### config.mk
export PLATFORM = asap7
export DESIGN_NAME = etroc1_event_builder
export DESIGN_NICKNAME = d
export VERILOG_FILES = /design/src/rtl/etroc1_event_builder.sv
export SDC_FILE = /design/constraint.sdc
export NUM_CORES = 1
export LEC_CHECK = 0
export BUFFER_PORTS_ARGS = -buffer_cell BUFx2_ASAP7_75t_R
export CAP_MARGIN = 30
export CORE_MARGIN = 1.5
export CORE_UTILIZATION = 30
export CORNER = TC
export CTS_BUF_LIST = BUFx8_ASAP7_75t_R
export DETAILED_ROUTE_END_ITERATION = 12
export HOLD_SLACK_MARGIN = 8.0
export MAX_ROUTING_LAYER = M5
export PLACE_DENSITY = 0.47
export SLEW_MARGIN = 20
export SYNTH_ARGS = -nofsm -noshare
export SYNTH_HDL_FRONTEND = slang
export SYNTH_SLANG_ARGS = --single-unit
### constraint.sdc
# times in ps, capacitances in fF
create_clock -name CLK -period 280 [get_ports CLK]
set_clock_uncertainty 5 [all_clocks]
set_input_delay 14 -clock CLK [delete_from_list [all_inputs] [get_ports CLK]]
set_output_delay 14 -clock CLK [all_outputs]
set_load 2 [all_outputs]
### src/rtl/etroc1_event_builder.sv
// Packs the four cached channel words into one header / hit-words / trailer event per trigger.
// Optional macro EVB_EMPTY_EVENT_EN: zero-hit events still emit header + trailer.
module etroc1_event_builder #(
   parameter int         EVT_CNT_W = 16,
   parameter logic [3:0] HDR_ID    = 4'hA,
   parameter logic [3:0] TRL_ID    = 4'hB
) (
   input  logic                 CLK,
   input  logic                 RSTn,
   input  logic                 trig,
   input  logic [127:0]         ch_data,
   input  logic [3:0]           ch_hit,
   input  logic [3:0]           ch_enable,
   output logic [31:0]          dout,
   output logic                 dout_valid,
   input  logic                 dout_ready,
   output logic                 busy,
   output logic [EVT_CNT_W-1:0] evt_cnt,
   output logic [EVT_CNT_W-1:0] drop_cnt
);

   localparam logic [1:0] IDLE = 2'd0;
   localparam logic [1:0] HDR  = 2'd1;
   localparam logic [1:0] CH   = 2'd2;
   localparam logic [1:0] TRL  = 2'd3;

`ifdef EVB_EMPTY_EVENT_EN
   localparam bit EMPTY_EN = 1'b1;
`else
   localparam bit EMPTY_EN = 1'b0;
`endif

   logic [1:0]           state_reg;
   logic [127:0]         data_reg;
   logic [3:0]           rem_reg;
   logic [2:0]           nwords_reg;
   logic [EVT_CNT_W-1:0] evt_cnt_reg;
   logic [EVT_CNT_W-1:0] drop_cnt_reg;
   logic [31:0]          dout_reg;
   logic                 dout_valid_reg;

   logic [3:0]           sel_new;
   logic [2:0]           nwords_new;
   logic [EVT_CNT_W-1:0] evt_cnt_new;
   logic                 accept;
   logic [1:0]           low_idx;
   logic [31:0]          ch_word [4];

   assign sel_new     = ch_hit & ch_enable;
   assign nwords_new  = {2'b0, sel_new[0]} + {2'b0, sel_new[1]} + {2'b0, sel_new[2]} + {2'b0, sel_new[3]};
   assign evt_cnt_new = evt_cnt_reg + EVT_CNT_W'(1);
   assign accept      = dout_valid_reg & dout_ready;

   for (genvar gi = 0; gi < 4; gi++) begin : g_word
      assign ch_word[gi] = data_reg[gi*32 +: 32];
   end

   // Lowest remaining selected channel goes out next.
   always_comb begin
      low_idx = 2'd0;
      for (int i = 3; i >= 0; i--) begin
         if (rem_reg[i]) low_idx = 2'(i);
      end
   end

   always_ff @(posedge CLK or negedge RSTn) begin
      if (!RSTn) begin
         state_reg      <= IDLE;
         data_reg       <= '0;
         rem_reg        <= '0;
         nwords_reg     <= '0;
         evt_cnt_reg    <= '0;
         drop_cnt_reg   <= '0;
         dout_reg       <= '0;
         dout_valid_reg <= 1'b0;
      end else begin
         if (trig) begin
            if (state_reg != IDLE) begin
               if (drop_cnt_reg != '1) drop_cnt_reg <= drop_cnt_reg + EVT_CNT_W'(1);
            end else begin
               evt_cnt_reg <= evt_cnt_new;
               if (sel_new != 4'd0 || EMPTY_EN) begin
                  data_reg       <= ch_data;
                  rem_reg        <= sel_new;
                  nwords_reg     <= nwords_new;
                  dout_reg       <= {HDR_ID, evt_cnt_new[15:0], sel_new, 8'h00};
                  dout_valid_reg <= 1'b1;
                  state_reg      <= HDR;
               end
            end
         end
         // accept is only possible outside IDLE, so it never collides with the start branch.
         if (accept) begin
            case (state_reg)
               HDR, CH: begin
                  if (rem_reg != 4'd0) begin
                     dout_reg  <= ch_word[low_idx];
                     rem_reg   <= rem_reg & (rem_reg - 4'd1);
                     state_reg <= CH;
                  end else begin
                     dout_reg  <= {TRL_ID, evt_cnt_reg[15:0], 5'b0, nwords_reg, 4'h0};
                     state_reg <= TRL;
                  end
               end
               TRL: begin
                  dout_reg       <= '0;
                  dout_valid_reg <= 1'b0;
                  state_reg      <= IDLE;
               end
               default: state_reg <= IDLE;
            endcase
         end
      end
   end

   assign dout       = dout_reg;
   assign dout_valid = dout_valid_reg;
   assign busy       = (state_reg != IDLE);
   assign evt_cnt    = evt_cnt_reg;
   assign drop_cnt   = drop_cnt_reg;

endmodule

==> results of run 1 <==
-- cells by family (layout without fill, tap and decap cells) --
logic type             count (synthesis)  count (layout)  synth area share
AO/OA/AOI/OAI                        280             281             0.205
XOR/XNOR                              33              33            0.0355
buffers and inverters                169            1002            0.0629
flip-flops                           202             202             0.507
other                                  1             202          0.000290
AND/OR/NAND/NOR                      321             321             0.190
-- timing repair --
item                                    4_1_cts  5_1_grt
endpoints found under the hold margin       348      144
hold buffers                                333      201
setup buffers                                 4       11
gates cloned                                  0        4
pin swaps                                     9        9
endpoints found under the setup margin       15       77
-- final timing paths --
| kind | to | slack [ps] | depth (start not counted) |
|---|---|---|---|
| worst max register to register | drop_cnt[9]$_DFFE_PN0P_ | -5 | 5 |
| worst min-delay path | drop_cnt[15]$_DFFE_PN0P_ | 12 | 5 |
| worst max-delay path | drop_cnt[9]$_DFFE_PN0P_ | -5 | 5 |
| max in group asynchronous | data_reg[93]$_DFFE_PN0P_ | 137 | 7 |
| worst min register to register | dout[28]$_DFF_PN0_ | 52 | 1 |
| min in group asynchronous | drop_cnt[12]$_DFFE_PN0P_ | 18 | 6 |
-- cells in the mapped netlist, drive strengths merged --
library cell	instances	share of area
AND2	63	0.036
AND3	37	0.021
AND4	1	0.00068
AO21	138	0.080
AO22	2	0.0017
AO221	23	0.022
AO32	16	0.012
AOI21	14	0.011
AOI211	12	0.014
AOI22	6	0.0058
AOI221	7	0.0095
BUF	66	0.033
DFFASRHQN	202	0.51
INV	103	0.030
NAND2	35	0.021
NAND3	1	0.0011
NOR2	103	0.060
NOR3	1	0.0011
OA21	20	0.014
OA211	15	0.012
OA22	10	0.0097
OAI21	14	0.011
OAI22	3	0.0029
OR2	9	0.0052
OR3	57	0.033
OR4	8	0.0054
OR5	6	0.0046
TIEHI	1	0.00029
XNOR2	32	0.034
XOR2	1	0.0011
-- per-stage QoR --
stage	worst slack (ps)	power, mW	instances	cell area, µm²
6_report	-4.68	1.75	2205	233
5_1_grt	-10.6	1.82	2205	233
4_1_cts	-3.69	1.72	1989	216
3_5_place_dp	-15.9	0.961	1607	185
3_3_place_gp	-15.8	0.960	1607	185
2_1_floorplan	-23.5	0.836	1207	160
-- power by group --
part	switching (mW)	internal (mW)	total, mW	leakage, nW
clock	0.316	0.382	0.699	7.84
sequential	0.0142	0.694	0.708	37.6
combinational	0.152	0.194	0.346	171
total	0.482	1.27	1.75	216
-- per-layer routing --
metal	vias to the layer above	wire, µm	GRT usage
M5	0	180	0.0190
M1	5246	-	-
M4	139	341	0.0223
M2	7668	1950	0.195
M7	-	0	-
M3	612	2280	0.164
M6	0	0	-
-- critical path, cell delays in order (launching register included) --
cell         delay, ps
DFFASRHQNx1         61
OR5x1               58
OR3x2               43
OR3x1               33
OR3x1               35
XNOR2x2             30
-- final cells by class --
| class | count | area (µm²) | share of cell area |
|---|---|---|---|
| clock buffer | 31 | 5.42 | 0.0233 |
| clock inverter | 14 | 0.656 | 0.00282 |
| inverter | 103 | 4.53 | 0.0195 |
| multi-input combinational | 635 | 65.3 | 0.281 |
| sequential | 202 | 76.6 | 0.329 |
| tap | 164 | 4.78 | 0.0206 |
| tie | 202 | 8.84 | 0.0380 |
| timing repair buffer | 854 | 66.5 | 0.286 |
==> out/results.tsv, run 1 <==
metric	value	unit
GRT Total Usage	0.107	
RSZ-0062 raised after global routing	yes	
Pins Over Slew Limit	0	
fin util	0.469	
Post-DP HPWL	3.34	mm
relative slew slack	0.639	
Worst-path clk slew	13	ps
initial DRC count	302	
crit-path max FO	4	
crit path time final	285	ps
first-pass GRT wire length	6.73	mm
remaining global-route overflow	0	
maximum vdd drop	0.00270	V
clock sinks	202	
die area	647	µm²
layout cell share with drive strength beyond 1	0.512	
arrival time at the worst endpoint	346	ps
Mapped Area	151	µm²
Setup crit start	drop_cnt[1]$_DFFE_PN0P_	
synth warn	1	
crit share post-route	1.02	
worst path required time	341	ps
Longest Clk Path Bufs	3	
routed length per instance	2.15	µm
final setup TNS	-21.1	ps
commonest non-fill, non-tap cell in the layout	BUFx2	
Max-cap violations	0	
clock root buffer	BUFx8	
CTS Buf Count	28	
status	complete, but fails checks	
Ports	206	
hold slack	11.5	ps
nets	2166	
Crit. End Element	flip-flop	
vias per cell	6.20	
Die Ht	25.4	µm
reg2reg start	drop_cnt[1]$_DFFE_PN0P_	
core box area	496	µm²
CTS tree	built	
Fill cells	2691	
synthesized area per cell	0.150	µm²
DRT Pass-1 Iters	3	
hold path startpoint	trig	
CTS H-tree lvls	1	
sequential element share of the synthesized area	0.507	
Fin. Hold Viols	0	
Die Wd	25.4	µm
Initial Util	0.304	
most frequent cells in the layout	BUFx2 (737), DFFASRHQNx1 (202), TIEHIx1 (202), AO21x1 (137), INVx1 (113)	
setup violation total in the final timing report	14	
synth-to-layout area growth	54.0	%
row cnt	82	
Synth cell types	35	
clock latency on the worst-skew pair	84	ps
Static Leak	216	nW
Antenna Nets Post-Route	0	
vias in the first global route	12100	
failing checks	negative setup slack	
drc violations	0	
worst hold-check path type	primary input to flip-flop	
Setup CP Type	flip-flop to flip-flop	
via count	13700	
pwr/cell area	7540	mW/mm²
Largest register FFs	128	
slew at the pin closest to its max-slew limit	116	ps
Synth Instances	1006	
count of input and output buffers	205	
pin count of the biggest net entering global routing	55	
PnR worst setup slack	-4.68	ps
Max Clk Rate	3510	MHz
critical path startpoint category	flip-flop	
flops & latches, synth	202	
Antenna Cells	0	
gpl congestion	0.612	
drt total wl	4.75	mm
Note: power is estimated with default switching activity, not from simulation.
==> run 2: changes to the inputs <==
--- a/config.mk
+++ b/config.mk
@@ -7,14 +7,15 @@
 export LEC_CHECK = 0
 export BUFFER_PORTS_ARGS = -buffer_cell BUFx2_ASAP7_75t_R
 export CAP_MARGIN = 30
+export CORE_ASPECT_RATIO = 0.5
 export CORE_MARGIN = 1.5
-export CORE_UTILIZATION = 30
+export CORE_UTILIZATION = 40
 export CORNER = TC
 export CTS_BUF_LIST = BUFx8_ASAP7_75t_R
 export DETAILED_ROUTE_END_ITERATION = 12
 export HOLD_SLACK_MARGIN = 8.0
 export MAX_ROUTING_LAYER = M5
-export PLACE_DENSITY = 0.47
+export PLACE_DENSITY = 0.6
 export SLEW_MARGIN = 20
 export SYNTH_ARGS = -nofsm -noshare
 export SYNTH_HDL_FRONTEND = slang
==> run 2 against run 1 <==
Effect of this change: the run still ends with negative setup slack unresolved; combinational power grew 5%; non-clock buffer count up 7; final cell count decreased by 1.6%; via count grew 4.8%; critical endpoint is now dout[10]$_DFF_PN0_; setup slack got worse by 5.4 ps; sequential cell count is the same; cell area rose by 0.75%; clock power grew 1%; critical path depth rose by 2; sequential power barely moved; core utilization grew 16 points; fmax down 1.9%.
==> out/results.tsv, run 2 (same netlist as run 1, synthesis figures left out) <==
metric	value	unit
reg2reg setup slack	-10	ps
final setup TNS	-44.2	ps
Die Ht	16.7	µm
initial DRC count	276	
slew at the pin closest to its max-slew limit	93.2	ps
via count	14300	
Non-Filler Instances	2170	
crit-path max FO	6	
routed length per instance	2.20	µm
Longest Clk Path Bufs	3	
Fill cells	1805	
Max-cap violations	0	
clock sinks	202	
Worst-path clk slew	16	ps
placed instance count	1572	
Static Leak	220	nW
Largest register FFs	128	
worst r2r dst	dout[10]$_DFF_PN0_	
design area	234	µm²
row cnt	50	
relative slew slack	0.709	
crit path time final	290	ps
drt total wl	4.78	mm
Setup CP Type	flip-flop to flip-flop	
reg2reg start	state_reg[1]$_DFFE_PN0P_	
crit share post-route	1.04	
Pins Over Slew Limit	0	
PnR worst setup slack	-10.1	ps
Antenna Cells	0	
clock root buffer	BUFx8	
core box area	370	µm²
worst hold-check path type	primary input to asynchronous set/reset pin	
most frequent cells in the layout	BUFx2 (725), DFFASRHQNx1 (202), TIEHIx1 (202), AO21x1 (136), INVx1 (111)	
Pwr Total	1.78	mW
FF-to-FF path depth	7	
failing checks	negative setup slack	
pin count of the biggest net entering global routing	54	
commonest non-fill, non-tap cell in the layout	BUFx2	
first-pass GRT wire length	6.57	mm
RSZ-0062 raised after global routing	yes	
Max Clk Rate	3450	MHz
drc violations	0	
Area after DPL	183	µm²
maximum vdd drop	0.00515	V
GRT M4 Usage	0.0223	
remaining global-route overflow	0	
Die Wd	30.5	µm
Crit. End Element	flip-flop	
arrival time at the worst endpoint	359	ps
nets	2168	
CTS H-tree lvls	1	
Post-DP HPWL	3.07	mm
layout cell share with drive strength beyond 1	0.517	
GRT Total Usage	0.130	
Global Route M2 Usage	0.228	
busiest layer in global routing	M2	
CTS Buf Count	24	
vias in the first global route	12400	
Antenna Nets Post-Route	0	
gpl congestion	0.684	
die area	510	µm²
status	complete, but fails checks	
clock latency on the worst-skew pair	84	ps
Initial Util	0.408	
DRT Pass-1 Iters	4	
M3 Use GR	0.201	
critical path startpoint category	flip-flop	
pwr/cell area	7600	mW/mm²
setup violation total in the final timing report	11	
Fin. Hold Viols	0	
Ports	206	
count of input and output buffers	205	
synth-to-layout area growth	55.2	%
worst path required time	349	ps
hold slack	12.9	ps
CTS tree	built	
vias per cell	6.60	
run 2: cell count changes in the layout (fill, tap and decap cells not counted), sizes merged:
cell	delta
INV	-4
BUF	+8
OA21	-1
run 2: per-stage QoR:
stage	utilization	setup slack, ps
after floorplan	-	-23.5
after global placement	0.495	-11.7
after detailed placement	0.495	-13.2
after CTS	0.582	-12.2
after global routing	0.633	-15.2
final	0.633	-10.1
run 2: report_power, final:
group	internal [mW]	total, mW	switching [mW]
Combinational	0.206	0.364	0.158
Sequential	0.693	0.708	0.0150
Clock	0.392	0.708	0.316
Total	1.29	1.78	0.489
run 2: layout make-up:
cell class | count | area, µm² | area share
clock buffer | 32 | 5.60 | 0.0239
clock inverter | 10 | 0.481 | 0.00205
inverter | 103 | 4.51 | 0.0192
multi-input combinational | 634 | 65.7 | 0.280
sequential | 202 | 76.6 | 0.327
tap | 126 | 3.67 | 0.0157
tie | 202 | 8.84 | 0.0377
timing repair buffer | 861 | 69.0 | 0.294
run 2: worst max-delay path by stage:
stage	start	endpoint	cells after the start
global placement	drop_cnt[3]$_DFFE_PN0P_	drop_cnt[9]$_DFFE_PN0P_	5
global route	drop_cnt[2]$_DFFE_PN0P_	drop_cnt[9]$_DFFE_PN0P_	5
floorplan	evt_cnt[0]$_DFFE_PN0P_	evt_cnt[15]$_DFFE_PN0P_	7
CTS	drop_cnt[1]$_DFFE_PN0P_	drop_cnt[9]$_DFFE_PN0P_	5
detailed placement	drop_cnt[3]$_DFFE_PN0P_	drop_cnt[9]$_DFFE_PN0P_	5
finish	state_reg[1]$_DFFE_PN0P_	dout[10]$_DFF_PN0_	7
run 2: what timing repair did:
item / CTS / global route
setup buffers: 14 / 10
hold buffers: 328 / 192
gates cloned: 4 / 8
resized for setup: 17 / 55
pin swaps: 9 / 30
endpoints found under the hold margin: 278 / 117
setup endpoints to repair: 60 / 123
run 2: critical path: stages, from the launching register on:
cell and delay [ps]:
DFFASRHQNx1 63, BUFx6f 25, NAND3x2 13, AOI21x1 42, NOR2x2 38, BUFx3 29
AO32x1 32, OR3x1 30
run 2: metal layers:
| metal | part of all wire | routed length, µm | up-vias |
|---|---|---|---|
| M3 | 0.49 | 2370 | 1104 |
| M2 | 0.34 | 1620 | 7716 |
| M5 | 0.058 | 278 | 0 |
| M1 | - | - | 5246 |
| M7 | 0 | 0 | - |
| M6 | 0 | 0 | 0 |
| M4 | 0.11 | 519 | 255 |
==> run 3: changes to the inputs <==
==> constraint.sdc (replaced) <==
# times in ps, capacitances in fF
create_clock -name CLK -period 260 [get_ports CLK]
set_clock_uncertainty 5 [all_clocks]
set_input_delay 13 -clock CLK [delete_from_list [all_inputs] [get_ports CLK]]
set_output_delay 13 -clock CLK [all_outputs]
set_load 2 [all_outputs]
==> run 3 against run 2 <==
Effect of this change: the flow still finishes with violations (negative setup slack); fmax grew 1.0%; worst hold slack worse by 0.87 ps; combinational power increased by 11%; final cell count grew 2.5%; sequential power grew 7.3%; global-route usage rose by 0.84 points; cell area increased by 7.3%; sequential cell count is the same; non-clock buffer count increased by 55; count of clock-buffer cells in the layout decreased by 4; routed wire length is 6.3% higher; total power up 5.5%.
==> out/results.tsv, run 3 (same netlist as run 1, synthesis figures left out) <==
metric	value	unit
status	complete, but fails checks	
failing checks	negative setup slack	
crit-path most repeated cell	OR3x1	
Max Clk Rate	3480	MHz
nets	2223	
maximum vdd drop	0.00730	V
CTS Buf Count	23	
GRT Total Usage	0.138	
Worst path depth	5	
vias per cell	6.68	
Die Wd	30.5	µm
crit path buf inv count	0	
clock latency on the worst-skew pair	84	ps
Worst-path clk slew	16	ps
reg2reg start	drop_cnt[1]$_DFFE_PN0P_	
M4 WL	608	µm
initial DRC count	325	
register area	76.6	µm²
crit path time final	287	ps
routed length per instance	2.28	µm
DRT Pass-1 Iters	5	
relative slew slack	0.396	
Initial Util	0.408	
CP Capture Point	drop_cnt[9]$_DFFE_PN0P_	
crit share post-route	1.10	
drt total wl	5.08	mm
Fill cells	1646	
Antenna Cells	0	
wl on M2	1.67	mm
slew at the pin closest to its max-slew limit	193	ps
count of input and output buffers	205	
Ports	206	
placed instance count	1587	
Multi-input gate area	71.9	µm²
dpl ws	-34.7	ps
gpl congestion	0.642	
clock root buffer	BUFx8	
Setup crit start	drop_cnt[1]$_DFFE_PN0P_	
arrival time at the worst endpoint	346	ps
pwr/cell area	7470	mW/mm²
core box area	370	µm²
worst hold-check path type	primary input to flip-flop	
slowest stage cell, crit path	OR5x1	
layout cell share with drive strength beyond 1	0.570	
row cnt	50	
Crit. End Element	flip-flop	
Non-Filler Instances	2224	
CTS H-tree lvls	1	
pin count of the biggest net entering global routing	64	
first-pass GRT wire length	7.00	mm
clock sinks	202	
CTS tree	built	
Fin. Hold Viols	0	
Static Leak	266	nW
Die Ht	16.7	µm
WL M3	2.50	mm
die area	510	µm²
setup violation total in the final timing report	149	
commonest non-fill, non-tap cell in the layout	BUFx2	
FF-to-FF path depth	5	
Largest register FFs	128	
vias in the first global route	13100	
drc violations	0	
reg2reg setup slack	-27	ps
worst-path cell chain	OR5x1 > OR3x1 > OR3x1 > OR3x1 > XNOR2x2	
most frequent cells in the layout	BUFx2 (725), DFFASRHQNx1 (202), TIEHIx1 (202), AO21x1 (136), INVx1 (105)	
via count	14900	
slowest stage delay, CP	62	ps
critical path startpoint category	flip-flop	
PnR worst setup slack	-27.1	ps
Pins Over Slew Limit	0	
synth-to-layout area growth	66.4	%
hold slack	12.1	ps
worst path required time	319	ps
crit-path max FO	4	
RSZ-0062 raised after global routing	yes	
Setup CP Type	flip-flop to flip-flop	
Longest Clk Path Bufs	3	
Post-DP HPWL	3.05	mm
worst r2r dst	drop_cnt[9]$_DFFE_PN0P_	
Antenna Nets Post-Route	0	
family with the most delay on the worst path	simple AND/OR/NAND/NOR gates	
remaining global-route overflow	0	
Max-cap violations	0	
run 3: power breakdown:
group          internal [mW]  switching (mW)
Sequential             0.746          0.0143
Clock                  0.374           0.342
Combinational          0.228           0.174
run 3: final cells by class:
type	instances	share of cell area
tie cells	202	0.0352
inverters	103	0.0182
multi-input cells	635	0.286
clock buffers	28	0.0195
well taps	126	0.0146
repair buffers	916	0.319
flip-flops and latches	202	0.305
clock inverters	12	0.00244
run 3: worst min path at each step:
stage | from | to | slack, ps | cells after the start
floorplan | RSTn | data_reg[0]$_DFFE_PN0P_ | -13 | 0
global placement | RSTn | data_reg[79]$_DFFE_PN0P_ | 20 | 1
detailed placement | RSTn | data_reg[101]$_DFFE_PN0P_ | 22 | 1
CTS | ch_data[58] | data_reg[58]$_DFFE_PN0P_ | -24 | 4
global route | ch_data[71] | data_reg[71]$_DFFE_PN0P_ | 9 | 6
finish | ch_data[94] | data_reg[94]$_DFFE_PN0P_ | 12 | 6
run 3: stage by stage:
step	util	instance area, µm²	total power [mW]	setup TNS [ps]
detailed placement	0.501	186	1.03	-813
global route	0.679	251	1.93	-2436
global placement	0.501	186	1.03	-532
floorplan	-	161	0.900	-559
finish	0.679	251	1.88	-1088
CTS	0.618	229	1.82	-1067
run 3: repair_timing:
action | in CTS | in global routing
resized for setup | 171 | 117
pin swaps | 51 | 50
setup endpoints to repair | 161 | 188
hold buffers | 337 | 183
hold endpoints to repair | 346 | 105
setup buffers | 25 | 19
gates cloned | 24 | 11
run 3: worst register-to-register path: cells and delay by family, from the launching register on:
kind             cells  stage delay, ps
AND/OR/NAND/NOR      4             175
XOR/XNOR             1              30
flip-flops           1              60
run 3: routing by layer:
layer / share of wire / GRT usage / vias up
M1: - / - / 5358
M7: 0 / - / -
M5: 0.061 / 0.0345 / 0
M2: 0.33 / 0.247 / 7999
M6: 0 / - / 0
M3: 0.49 / 0.213 / 1239
M4: 0.12 / 0.0249 / 256
